**src/rtl/m_prog_loader_pkg.sv**
```systemverilog
// Shared definitions for the boot-time program loader:
// FSM state encodings for the loader and its UART receiver.
package loader_defs;

    typedef enum logic [2:0] {
        ST_HDR_LO,
        ST_HDR_HI,
        ST_DATA,
        ST_WRITE,
        ST_DONE,
        ST_ERR
    } ld_state_e;

    typedef enum logic [1:0] {
        RX_IDLE,
        RX_START,
        RX_DATA,
        RX_STOP
    } rx_state_e;

    localparam int unsigned HDR_BYTES = 2;

endpackage

```
**src/rtl/m_prog_loader_uart_rx.sv**
```systemverilog
// 8N1 UART receiver: 2-flop synchronizer, mid-bit sampling, one-cycle
// byte_valid / frame_err pulses after the stop-bit sample.
module m_uart_rx
    import loader_defs::*;
#(
    parameter int unsigned CLKS_PER_BIT = 100
) (
    input  logic       w_clk,
    input  logic       w_rst_n,
    input  logic       w_rxd,
    output logic       byte_valid,
    output logic       frame_err,
    output logic [7:0] rx_byte
);

    localparam int unsigned CNT_W = $clog2(CLKS_PER_BIT);
    localparam logic [CNT_W-1:0] BIT_LAST  = CNT_W'(CLKS_PER_BIT - 1);
    localparam logic [CNT_W-1:0] HALF_LAST = CNT_W'(CLKS_PER_BIT / 2 - 1);

    rx_state_e        state_q, state_d;
    logic [2:0]       sync_q, sync_d;
    logic [CNT_W-1:0] cnt_q, cnt_d;
    logic [2:0]       bit_q, bit_d;
    logic [7:0]       shift_q, shift_d;
    logic             valid_q, valid_d;
    logic             ferr_q, ferr_d;
    logic             rxd_s, rxd_prev;

    // sync_q[1] is the synchronized line; sync_q[2] is its previous value for edge detect
    assign rxd_s    = sync_q[1];
    assign rxd_prev = sync_q[2];

    always_comb begin
        sync_d  = {sync_q[1:0], w_rxd};
        state_d = state_q;
        cnt_d   = cnt_q + 1'b1;
        bit_d   = bit_q;
        shift_d = shift_q;
        valid_d = 1'b0;
        ferr_d  = 1'b0;
        case (state_q)
            RX_IDLE: begin
                cnt_d = '0;
                if (rxd_prev && !rxd_s) state_d = RX_START;
            end
            RX_START: begin
                if (cnt_q == HALF_LAST) begin
                    cnt_d   = '0;
                    bit_d   = '0;
                    state_d = rxd_s ? RX_IDLE : RX_DATA;
                end
            end
            RX_DATA: begin
                if (cnt_q == BIT_LAST) begin
                    cnt_d   = '0;
                    shift_d = {rxd_s, shift_q[7:1]};
                    bit_d   = bit_q + 1'b1;
                    if (bit_q == 3'd7) state_d = RX_STOP;
                end
            end
            RX_STOP: begin
                if (cnt_q == BIT_LAST) begin
                    cnt_d   = '0;
                    valid_d = rxd_s;
                    ferr_d  = !rxd_s;
                    state_d = RX_IDLE;
                end
            end
            default: state_d = RX_IDLE;
        endcase
    end

    always_ff @(posedge w_clk or negedge w_rst_n) begin
        if (!w_rst_n) begin
            state_q <= RX_IDLE;
            sync_q  <= '1;
            cnt_q   <= '0;
            bit_q   <= '0;
            shift_q <= '0;
            valid_q <= 1'b0;
            ferr_q  <= 1'b0;
        end else begin
            state_q <= state_d;
            sync_q  <= sync_d;
            cnt_q   <= cnt_d;
            bit_q   <= bit_d;
            shift_q <= shift_d;
            valid_q <= valid_d;
            ferr_q  <= ferr_d;
        end
    end

    assign byte_valid = valid_q;
    assign frame_err  = ferr_q;
    assign rx_byte    = shift_q;

endmodule

```
**src/rtl/m_prog_loader.sv**
```systemverilog
// Boot-time program loader: receives a length-prefixed image over UART and
// writes little-endian 32-bit words to memory from address 0, then enables the core.
module m_prog_loader
    import loader_defs::*;
#(
    parameter int unsigned CLKS_PER_BIT = 100,
    parameter int unsigned ADDR_W       = 12
) (
    input  logic              w_clk,
    input  logic              w_rst_n,
    input  logic              w_rxd,
    output logic              w_we,
    output logic [ADDR_W-1:0] w_addr,
    output logic [31:0]       w_din,
    output logic              w_ce,
    output logic              w_busy,
    output logic              w_err
);

    localparam int unsigned DEPTH = 1 << ADDR_W;

    logic       rx_valid, rx_ferr;
    logic [7:0] rx_byte;

    m_uart_rx #(
        .CLKS_PER_BIT(CLKS_PER_BIT)
    ) u_rx (
        .w_clk     (w_clk),
        .w_rst_n   (w_rst_n),
        .w_rxd     (w_rxd),
        .byte_valid(rx_valid),
        .frame_err (rx_ferr),
        .rx_byte   (rx_byte)
    );

    ld_state_e         state_q, state_d;
    logic [15:0]       n_q, n_d;
    logic [ADDR_W:0]   wcnt_q, wcnt_d;
    logic [1:0]        idx_q, idx_d;
    logic [31:0]       word_q, word_d;
    logic [ADDR_W-1:0] addr_q, addr_d;
    logic [15:0]       n_new;

    assign n_new = {rx_byte, n_q[7:0]};

    always_comb begin
        state_d = state_q;
        n_d     = n_q;
        wcnt_d  = wcnt_q;
        idx_d   = idx_q;
        word_d  = word_q;
        addr_d  = addr_q;
        if (rx_ferr && state_q != ST_DONE && state_q != ST_ERR) begin
            state_d = ST_ERR;
        end else begin
            case (state_q)
                ST_HDR_LO: begin
                    if (rx_valid) begin
                        n_d[7:0] = rx_byte;
                        state_d  = ST_HDR_HI;
                    end
                end
                ST_HDR_HI: begin
                    if (rx_valid) begin
                        n_d[15:8] = rx_byte;
                        if (n_new == '0) begin
                            state_d = ST_DONE;
                        end else if (32'(n_new) > DEPTH) begin
                            state_d = ST_ERR;
                        end else begin
                            wcnt_d  = '0;
                            idx_d   = '0;
                            state_d = ST_DATA;
                        end
                    end
                end
                ST_DATA: begin
                    if (rx_valid) begin
                        word_d[{idx_q, 3'b000} +: 8] = rx_byte;
                        idx_d = idx_q + 1'b1;
                        if (idx_q == 2'd3) begin
                            addr_d  = wcnt_q[ADDR_W-1:0];
                            state_d = ST_WRITE;
                        end
                    end
                end
                ST_WRITE: begin
                    wcnt_d  = wcnt_q + 1'b1;
                    state_d = (32'(wcnt_d) == 32'(n_q)) ? ST_DONE : ST_DATA;
                end
                default: ;
            endcase
        end
    end

    always_ff @(posedge w_clk or negedge w_rst_n) begin
        if (!w_rst_n) begin
            state_q <= ST_HDR_LO;
            n_q     <= '0;
            wcnt_q  <= '0;
            idx_q   <= '0;
            word_q  <= '0;
            addr_q  <= '0;
        end else begin
            state_q <= state_d;
            n_q     <= n_d;
            wcnt_q  <= wcnt_d;
            idx_q   <= idx_d;
            word_q  <= word_d;
            addr_q  <= addr_d;
        end
    end

    // addr_q is loaded only on entry to WRITE so the last address is held between writes
    assign w_we   = (state_q == ST_WRITE);
    assign w_addr = addr_q;
    assign w_din  = word_q;
    assign w_ce   = (state_q == ST_DONE);
    assign w_err  = (state_q == ST_ERR);
    assign w_busy = (state_q == ST_HDR_HI) || (state_q == ST_DATA) || (state_q == ST_WRITE);

endmodule

```
**config.mk**
```make
export PLATFORM = ihp-sg13g2
export DESIGN_NAME = m_prog_loader
export DESIGN_NICKNAME = d
export VERILOG_FILES = /design/src/rtl/m_prog_loader_pkg.sv /design/src/rtl/m_prog_loader_uart_rx.sv /design/src/rtl/m_prog_loader.sv
export SDC_FILE = /design/constraint.sdc
export NUM_CORES = 1
export LEC_CHECK = 0
export ABC_AREA = 1
export BUFFER_PORTS_ARGS = -buffer_cell sg13g2_buf_2
export CORE_MARGIN = 17
export CORE_UTILIZATION = 42
export CTS_BUF_LIST = sg13g2_buf_2 sg13g2_buf_4 sg13g2_buf_8
export CTS_CLUSTER_SIZE = 8
export DETAILED_ROUTE_END_ITERATION = 7
export SYNTH_ARGS = -nofsm -noshare
export SYNTH_HDL_FRONTEND = slang
export SYNTH_HIERARCHICAL = 1
export SYNTH_SLANG_ARGS = --single-unit
export TNS_END_PERCENT = 5
```
**constraint.sdc**
```tcl
create_clock -name w_clk -period 2.98 [get_ports w_clk]
set_input_delay 0.149 -clock w_clk [delete_from_list [all_inputs] [get_ports w_clk]]
set_output_delay 0.149 -clock w_clk [all_outputs]
set_load 0.1 [all_outputs]
```
-- Word-level counts from Yosys, hierarchy flattened
Index checks and enable logic that the tools add are counted.
W data, S select, Z words.
- flip-flop bits (word level): 103
- input bits: 3
- output and inout port bits: 48
- word-level logic and storage cells: 111
- add/sub/neg operators: 5
- magnitude comparators: 1
- eq/ne operators: 28
- shift-type cells: 2
- muxes and demuxes: 36
- bitwise gates (word level): 1
- reductions and logical operators: 24
- operators with widths (cell ; number):
    $mux W13 ; 3
    $bwmux W32 ; 1
    $shift A8 B7 Y32 const A ; 1
    $shiftx A8 B7 Y32 ; 1
    $mux W3 ; 10
    $pmux W13 S2 ; 1
    $pmux W7 S3 ; 1
    $mux W2 ; 10
    $eq A13 B16 Y1 ; 1
    $gt A16 B13 Y1 const B ; 1
    $logic_not A16 Y1 ; 1
    $reduce_and A5 Y1 ; 3
    $mux W7 ; 2
    $ne A2 B1 Y1 const B ; 7
    $add A13 B1 Y13 const B ; 1
    $pmux W3 S4 ; 1
    $reduce_and A3 Y1 ; 4
    $eq A3 B3 Y1 const B ; 3
    $ne A3 B2 Y1 const B ; 3
    $ne A3 B3 Y1 const B ; 3
    $pmux W2 S4 ; 1
    $add A7 B1 Y7 const B ; 1
    $eq A7 B6 Y1 const B ; 1
    $eq A7 B7 Y1 const B ; 1
    23 further kinds ; 35

-- Depth between registers and ports, before layout
Gate-level depths: netlist (run 1).
- depth after elaboration: 6
- gate-level depth with buffers: 17
- mapped depth without buffers: 17

-- Modules after synthesis
The synthesis (run 1) kept the hierarchy.
- modules (own cells, without submodules) (module ; instances ; cells each ; area each (um^2) ; sequential area each (um^2)):
    m_prog_loader ; 1 ; 415 ; 6548.2 ; 3821.1
    m_uart_rx ; 1 ; 124 ; 2101.1 ; 1224.7

-- Least setup slack after synthesis (run 1)
No wires, ideal clock.
- kind: reg2reg
- start: register state_q[0] (netlist name)
- end: register wcnt_q[10]
- setup time: 0.128 ns
- arrival: 1.567 ns
- required time: 2.852 ns
- slack: 1.285 ns
- stages on the path, launching flop included: 8
- buffers on the path: 1
- period minus slack after synthesis: 1.695 ns
- cell sequence: dfrbpq_1 > inv_1 > nor2_1 > inv_1 > nor2_1 > nand2_1 > buf_2 > o21ai_1
- RTL lines (element ; RTL line ; RTL):
    end signal, assigned ; m_prog_loader.sv:107 ; wcnt_q <= wcnt_d;
    end, declared ; m_prog_loader.sv:38 ; logic [ADDR_W:0] wcnt_q, wcnt_d;

==> impl_metrics.json, run 1 <==
{
  "outcome": "finished with violations",
  "violations": "max-fanout violations",
  "initial_utilization_pct": 43.23,
  "yosysSeqAreaShare_pct": 58.34,
  "final_common_cell": "nand2_1",
  "p_seq_share_pct": 68.5,
  "hold_viol": 0,
  "cts_tree": "built",
  "num_antenna_cells": 0,
  "hold_path_class": "primary input to flip-flop",
  "nWellTaps": 0,
  "die_w_um": 177.5,
  "hold_end": "u_rx/sync_q[0]",
  "gp_routability_congestion": 0.4859,
  "clkPwrFrac_pct": 27.1,
  "critPathCaptureType": "flip-flop",
  "rsz0062_at_grt": "no",
  "hold_start": "w_rxd",
  "setup_viol": 0,
  "critPathLaunchType": "flip-flop",
  "cap_viol_max_count": 0,
  "drive_above_1_share_pct": 14.20,
  "drtIter0Drc": 234,
  "drt_pass1_iterations": 4,
  "clock-sinks": 103,
  "skew_ps": 6.891,
  "syn_to_final_growth_pct": 11.50,
  "grt_util_all_layers_pct": 6.509,
  "finalSetupTns_ps": 0,
  "criticalPathCategory": "flip-flop to flip-flop",
  "syn_area_sq_um": 8649,
  "dp_hpwl_um": 11140,
  "cts_buffer_depth": 2,
  "cts_repair_resize_count": 0,
  "slew_headroom_pct": 89.03,
  "switching_share_pct": 15.94,
  "synth_fp_nets": 542,
  "reg2reg_depth": 9,
  "pre_cts_ws_ps": 1161,
  "reg2reg_slack_ps": 1150,
  "ioPinCount": 51,
  "grt_pass1_wl_um": 23850,
  "cts-root-buf": "buf_8",
  "final_cells": 634,
  "crit_path_max_fanout": 8,
  "dp.cells": 608,
  "rows": 37,
  "grt_overflow": 0,
  "cts_made_buffers": 17,
  "leakage_nw": 688.8,
  "cts_setup_buffers": 0,
  "vias": 3743,
  "fin_ws_ps": 1150,
  "power_switching_w": 0.0004507,
  "maxSlewViolCount": 0,
  "htree_levels": 4,
  "avgSynthCellArea_sq_um": 16.05,
  "path_common_cell": "buf_1",
  "insertion_delay_ps": 230,
  "antenna_left": 0,
  "die_h_um": 177.5,
  "whs_path_depth": 2,
  "die_area_sq_um": 31510,
  "cp.required_ps": 3080,
  "grt_max_degree": 17,
  "grt_pass1_vias": 3908,
  "synth.top_cell.area_share_pct": 58.34,
  "p_per_area_nw_per_um2": 293.3,
  "timing.final.crit_period_ps": 1830,
  "period_share_pct": 61.39,
  "synth_top_area_cell": "dfrbpq_1",
  "power.share.combinational_pct": 4.5,
  "syn_inst": 539,
  "peakVddDrop_v": 0.01202,
  "routed_wl_um": 14540,
  "layout.nets": 630,
  "arrival_ps": 1930,
  "fmax_mhz": 546.6,
  "drv_fanout": 1,
  "portBuffers": 50,
  "nFillCells": 1183,
  "drc_errors": 0,
  "r2r-start": "state_q[1]",
  "synth.area.top_cells": "dfrbpq_1, nand2_1, o21ai_1, inv_1, nor2_1",
  "r2r-end": "w_addr[10]",
  "crit_chain": "inv_1 > nor3_1 > inv_1 > nor3_1 > nand3_1 > buf_1 > buf_1 > buf_1 > o21ai_1",
  "core-area_sq_um": 20010,
  "final_cell_mix": "nand2_1, dfrbpq_1, o21ai_1",
  "via_per_inst": 5.904,
  "critPathMaxStageDelay_ps": 310,
  "antenna_found_initial": 0,
  "p_int_w": 0.002377,
  "ys_seq_elements": 103,
  "synth.distinct_cells": 27,
  "cp_slowest_cell": "nand3_1",
  "path_clk_slew_ps": 30,
  "synth_warnings": 4,
  "worst_pin_slew_ps": 275.2,
  "wl_per_cell_um": 22.94,
  "hold_buffers": 0
}
[per-layer routing]
metal	wire length, um	track usage [%]
Metal3	6395	10.42
Metal4	226	0
Metal5	0	0
Metal2	7921	16.24
[stage by stage]
step | cell area [sq um] | power (W) | utilization (%) | hold slack [ps]
2_1_floorplan | 8649 | 0.002035 | - | 183.6
3_3_place_gp | 9194 | 0.002075 | 45.96 | 184.1
3_5_place_dp | 9194 | 0.002081 | 45.96 | 187.8
5_1_grt | 9644 | 0.002920 | 48.20 | 6.497
4_1_cts | 9644 | 0.002849 | 48.20 | 7.283
6_report | 9644 | 0.002828 | 48.20 | 23.83
[worst max-delay path: cells and delay by family (launching register included)]
family | cells | cell delay (ps)
flip-flops | 1 | 220
AND/OR/NAND/NOR | 3 | 670
buffers and inverters | 5 | 710
AO/OA/AOI/OAI | 1 | 110
[sequential cells by signal (all words and copies together) (netlist names)]
register         count
u_rx/frame_err       1
u_rx/rx_byte         8
u_rx/state_q         2
n_q                 16
state_q              3
u_rx/cnt_q           7
idx_q                2
w_addr              12
wcnt_q              13
w_din               32
u_rx/sync_q          3
u_rx/byte_valid      1
u_rx/bit_q           3
[final cells by class]
type	instances	area (sq um)	area share [%]
timing repair buffer	85	707.6	7.338
inverter	56	321.1	3.330
multi-input combinational	364	3119	32.34
sequential	103	5046	52.32
clock buffer	17	401.0	4.158
clock inverter	9	48.99	0.5080
[power groups by stage]
stage / logic (W) / registers, W / clock network [W]
2_1_floorplan: 0.0000839 / 0.00195 / 0
3_3_place_gp: 0.000121 / 0.00195 / 0
3_5_place_dp: 0.000126 / 0.00195 / 0
4_1_cts: 0.000126 / 0.00194 / 0.000787
5_1_grt: 0.000144 / 0.00194 / 0.000838
6_report: 0.000127 / 0.00194 / 0.000765
[Yosys cell counts]
master / number
o21ai_1: 84
inv_4: 2
nor2b_1: 9
xor2_1: 5
nor3_2: 2
inv_2: 3
nand3_1: 25
buf_16: 1
nand2_1: 137
buf_1: 13
nand3b_1: 1
nor2_2: 4
nand2b_1: 6
nor4_1: 4
buf_4: 1
dfrbpq_1: 103
nor3_1: 12
nand2_2: 10
inv_1: 51
a21oi_1: 15
buf_2: 1
nor2_1: 35
xnor2_1: 4
nand4_1: 8
mux2_2: 1
nor2b_2: 1
and2_1: 1
[worst max path at each step]
| stage | from | to | slack, ps | depth (start not counted) |
|---|---|---|---|---|
| after floorplan | state_q[0] | wcnt_q[10] | 1280 | 7 |
| after global placement | state_q[1] | w_addr[0] | 1270 | 9 |
| after detailed placement | state_q[1] | w_addr[10] | 1160 | 9 |
| after CTS | state_q[1] | w_addr[10] | 1160 | 9 |
| after global routing | state_q[1] | w_addr[9] | 900 | 9 |
| final | state_q[1] | w_addr[10] | 1150 | 9 |
[cells by family (layout without fill, tap and decap cells)]
group | after synthesis | in the layout | share of synthesized area (%)
multiplexers | 1 | 1 | 0.2308
XOR/XNOR | 9 | 9 | 1.510
AO/OA/AOI/OAI | 99 | 99 | 10.38
flip-flops | 103 | 103 | 58.34
AND/OR/NAND/NOR | 255 | 255 | 23.94
buffers and inverters | 72 | 167 | 5.601
Power figures use the tool's default switching activity.
==> run 2, diff against run 1 <==
==> constraint.sdc (replaced) <==
create_clock -name w_clk -period 1.8 [get_ports w_clk]
set_input_delay 0.09 -clock w_clk [delete_from_list [all_inputs] [get_ports w_clk]]
set_output_delay 0.09 -clock w_clk [all_outputs]
set_load 0.1 [all_outputs]
==> run 2 against run 1 <==
Die area is the same. Sequential share of layout area fell by 1.1 points. The run still ends with max-fanout violations unresolved. Combinational power up 64%. Total power is 65% higher. Highest routed layer unchanged. Wire length up 1.6%. Critical path depth rose by 5. Register-to-register slack got worse by 960 ps. Via count grew 1.7%. Global-route usage barely moved. Non-clock buffer count rose by 21. Sequential cell count did not move.
==> impl_metrics.json, run 2 (synthesized netlist as in run 1, its figures left out) <==
{
  "outcome": "finished with violations",
  "violations": "max-fanout violations",
  "switching_share_pct": 15.56,
  "drt_pass1_iterations": 4,
  "cts_made_buffers": 17,
  "rows": 37,
  "final_common_cell": "nand2_1",
  "p_per_area_nw_per_um2": 473.5,
  "cts_buffer_depth": 2,
  "criticalPathCategory": "flip-flop to flip-flop",
  "slew_headroom_pct": 86.13,
  "num_antenna_cells": 0,
  "antenna_found_initial": 0,
  "final_cells": 655,
  "r2r-start": "wcnt_q[1]",
  "power_w": 0.004667,
  "vias": 3806,
  "p_int_w": 0.003940,
  "hold_viol": 0,
  "antenna_left": 0,
  "critPathCaptureType": "flip-flop",
  "clkPwrFrac_pct": 26.9,
  "nFillCells": 1203,
  "power.share.combinational_pct": 4.4,
  "grt_util_all_layers_pct": 6.515,
  "path_clk_slew_ps": 30,
  "period_share_pct": 89.19,
  "multi_input_area_sq_um": 3119,
  "p_seq_share_pct": 68.7,
  "portBuffers": 50,
  "hold_path_class": "primary input to asynchronous set/reset pin",
  "gp_routability_congestion": 0.4843,
  "cts_tree": "built",
  "drv_fanout": 1,
  "via_per_inst": 5.811,
  "finalSetupTns_ps": 0,
  "grt_pass1_vias": 3893,
  "insertion_delay_ps": 230,
  "grt_max_degree": 17,
  "drtIter0Drc": 145,
  "power_switching_w": 0.0007262,
  "crit_path_max_fanout": 6,
  "dp.cells": 621,
  "core-area_sq_um": 20010,
  "maxSlewViolCount": 0,
  "final_cell_mix": "nand2_1, dfrbpq_1, o21ai_1",
  "leakage_nw": 674.7,
  "die_h_um": 177.5,
  "grt_overflow": 0,
  "grt_pass1_wl_um": 23810,
  "dp_hpwl_um": 11220,
  "initial_utilization_pct": 43.23,
  "htree_levels": 4,
  "largest_register_ffs": 32,
  "die_w_um": 177.5,
  "r2r-end": "state_q[2]",
  "nWellTaps": 0,
  "layout.nets": 651,
  "reg2reg_slack_ps": 190,
  "syn_to_final_growth_pct": 13.95,
  "routed_wl_um": 14780,
  "hold_slack_ps": 110.2,
  "drive_above_1_share_pct": 16.18,
  "setup_viol": 0,
  "clock-sinks": 103,
  "cap_viol_max_count": 0,
  "seqCellArea_sq_um": 5053,
  "die_area_sq_um": 31510,
  "reg2reg_depth": 14,
  "drc_errors": 0,
  "peakVddDrop_v": 0.005154,
  "worst_pin_slew_ps": 347.8,
  "arrival_ps": 1710,
  "timing.final.crit_period_ps": 1605,
  "wl_per_cell_um": 22.57,
  "ioPinCount": 51,
  "cts-root-buf": "buf_8",
  "critPathLaunchType": "flip-flop",
  "skew_ps": 5.635,
  "cp.required_ps": 1910,
  "fmax_mhz": 622.9
}
## run 2: changes by cell type in the layout (fill, tap and decap cells not counted), sizes merged
cell	before	now
dlygate4sd3	0	1
buf	102	122
## run 2: critical path, cell delays in order, from the launching register on
cell      delay [ps]
dfrbpq_2         210
nand2_2           80
nor3_2            90
nand3_1          140
nor2b_2           80
nand3_1          170
nor2_2           110
nand3_1          130
nand2b_1         100
nand2_2           70
nand2_2           40
nand2_2           50
nor2_2            70
a21oi_1           70
nor2b_1           60
## run 2: final cells by class
class                   instances  area share, %
clock buffers                  17          4.068
clock inverters                 9         0.4971
inverters                      56          3.277
multi-input cells             364          31.65
flip-flops and latches        103          51.27
repair buffers                106          9.242
## run 2: repair_timing
| action | 4_1_cts | 5_1_grt |
|---|---|---|
| resized for setup | 0 | 5 |
| endpoints found under the setup margin | 0 | 2 |
| endpoints found under the hold margin | 1 | 0 |
| setup buffers | 0 | 7 |
| hold buffers | 1 | 0 |
## run 2: power groups by stage
| stage | logic [W] | registers (W) | clock network, W |
|---|---|---|---|
| floorplan | 0.000139 | 0.00323 | 0 |
| global placement | 0.000203 | 0.00324 | 0 |
| detailed placement | 0.000208 | 0.00324 | 0 |
| CTS | 0.000208 | 0.00320 | 0.00128 |
| global route | 0.000237 | 0.00321 | 0.00137 |
| finish | 0.000208 | 0.00321 | 0.00125 |
## run 2: how the worst max path moves through the flow
stage / from / end / slack [ps] / cells after the start
4_1_cts: wcnt_q[1] / state_q[2] / 130 / 13
5_1_grt: wcnt_q[1] / state_q[2] / -20 / 14
2_1_floorplan: state_q[0] / wcnt_q[10] / 100 / 7
6_report: wcnt_q[1] / state_q[2] / 190 / 14
3_3_place_gp: wcnt_q[0] / state_q[1] / 230 / 14
3_5_place_dp: wcnt_q[1] / state_q[2] / 130 / 13
## run 2: through the flow
stage | cell area [sq um] | utilization (%) | worst slack [ps]
after global placement | 9328 | 46.63 | 226.5
after detailed placement | 9328 | 46.63 | 130.0
after global routing | 9856 | 49.27 | -17.61
final | 9856 | 49.27 | 194.6
after floorplan | 8649 | - | 104.8
after CTS | 9794 | 48.96 | 131.5
## run 2: per-layer routing
layer,wire length (um),track usage (%),vias up
Metal3,6653,10.51,33
Metal2,7951,16.16,1715
Metal4,178,0,0
Metal1,-,-,2058
Metal5,0,0,-
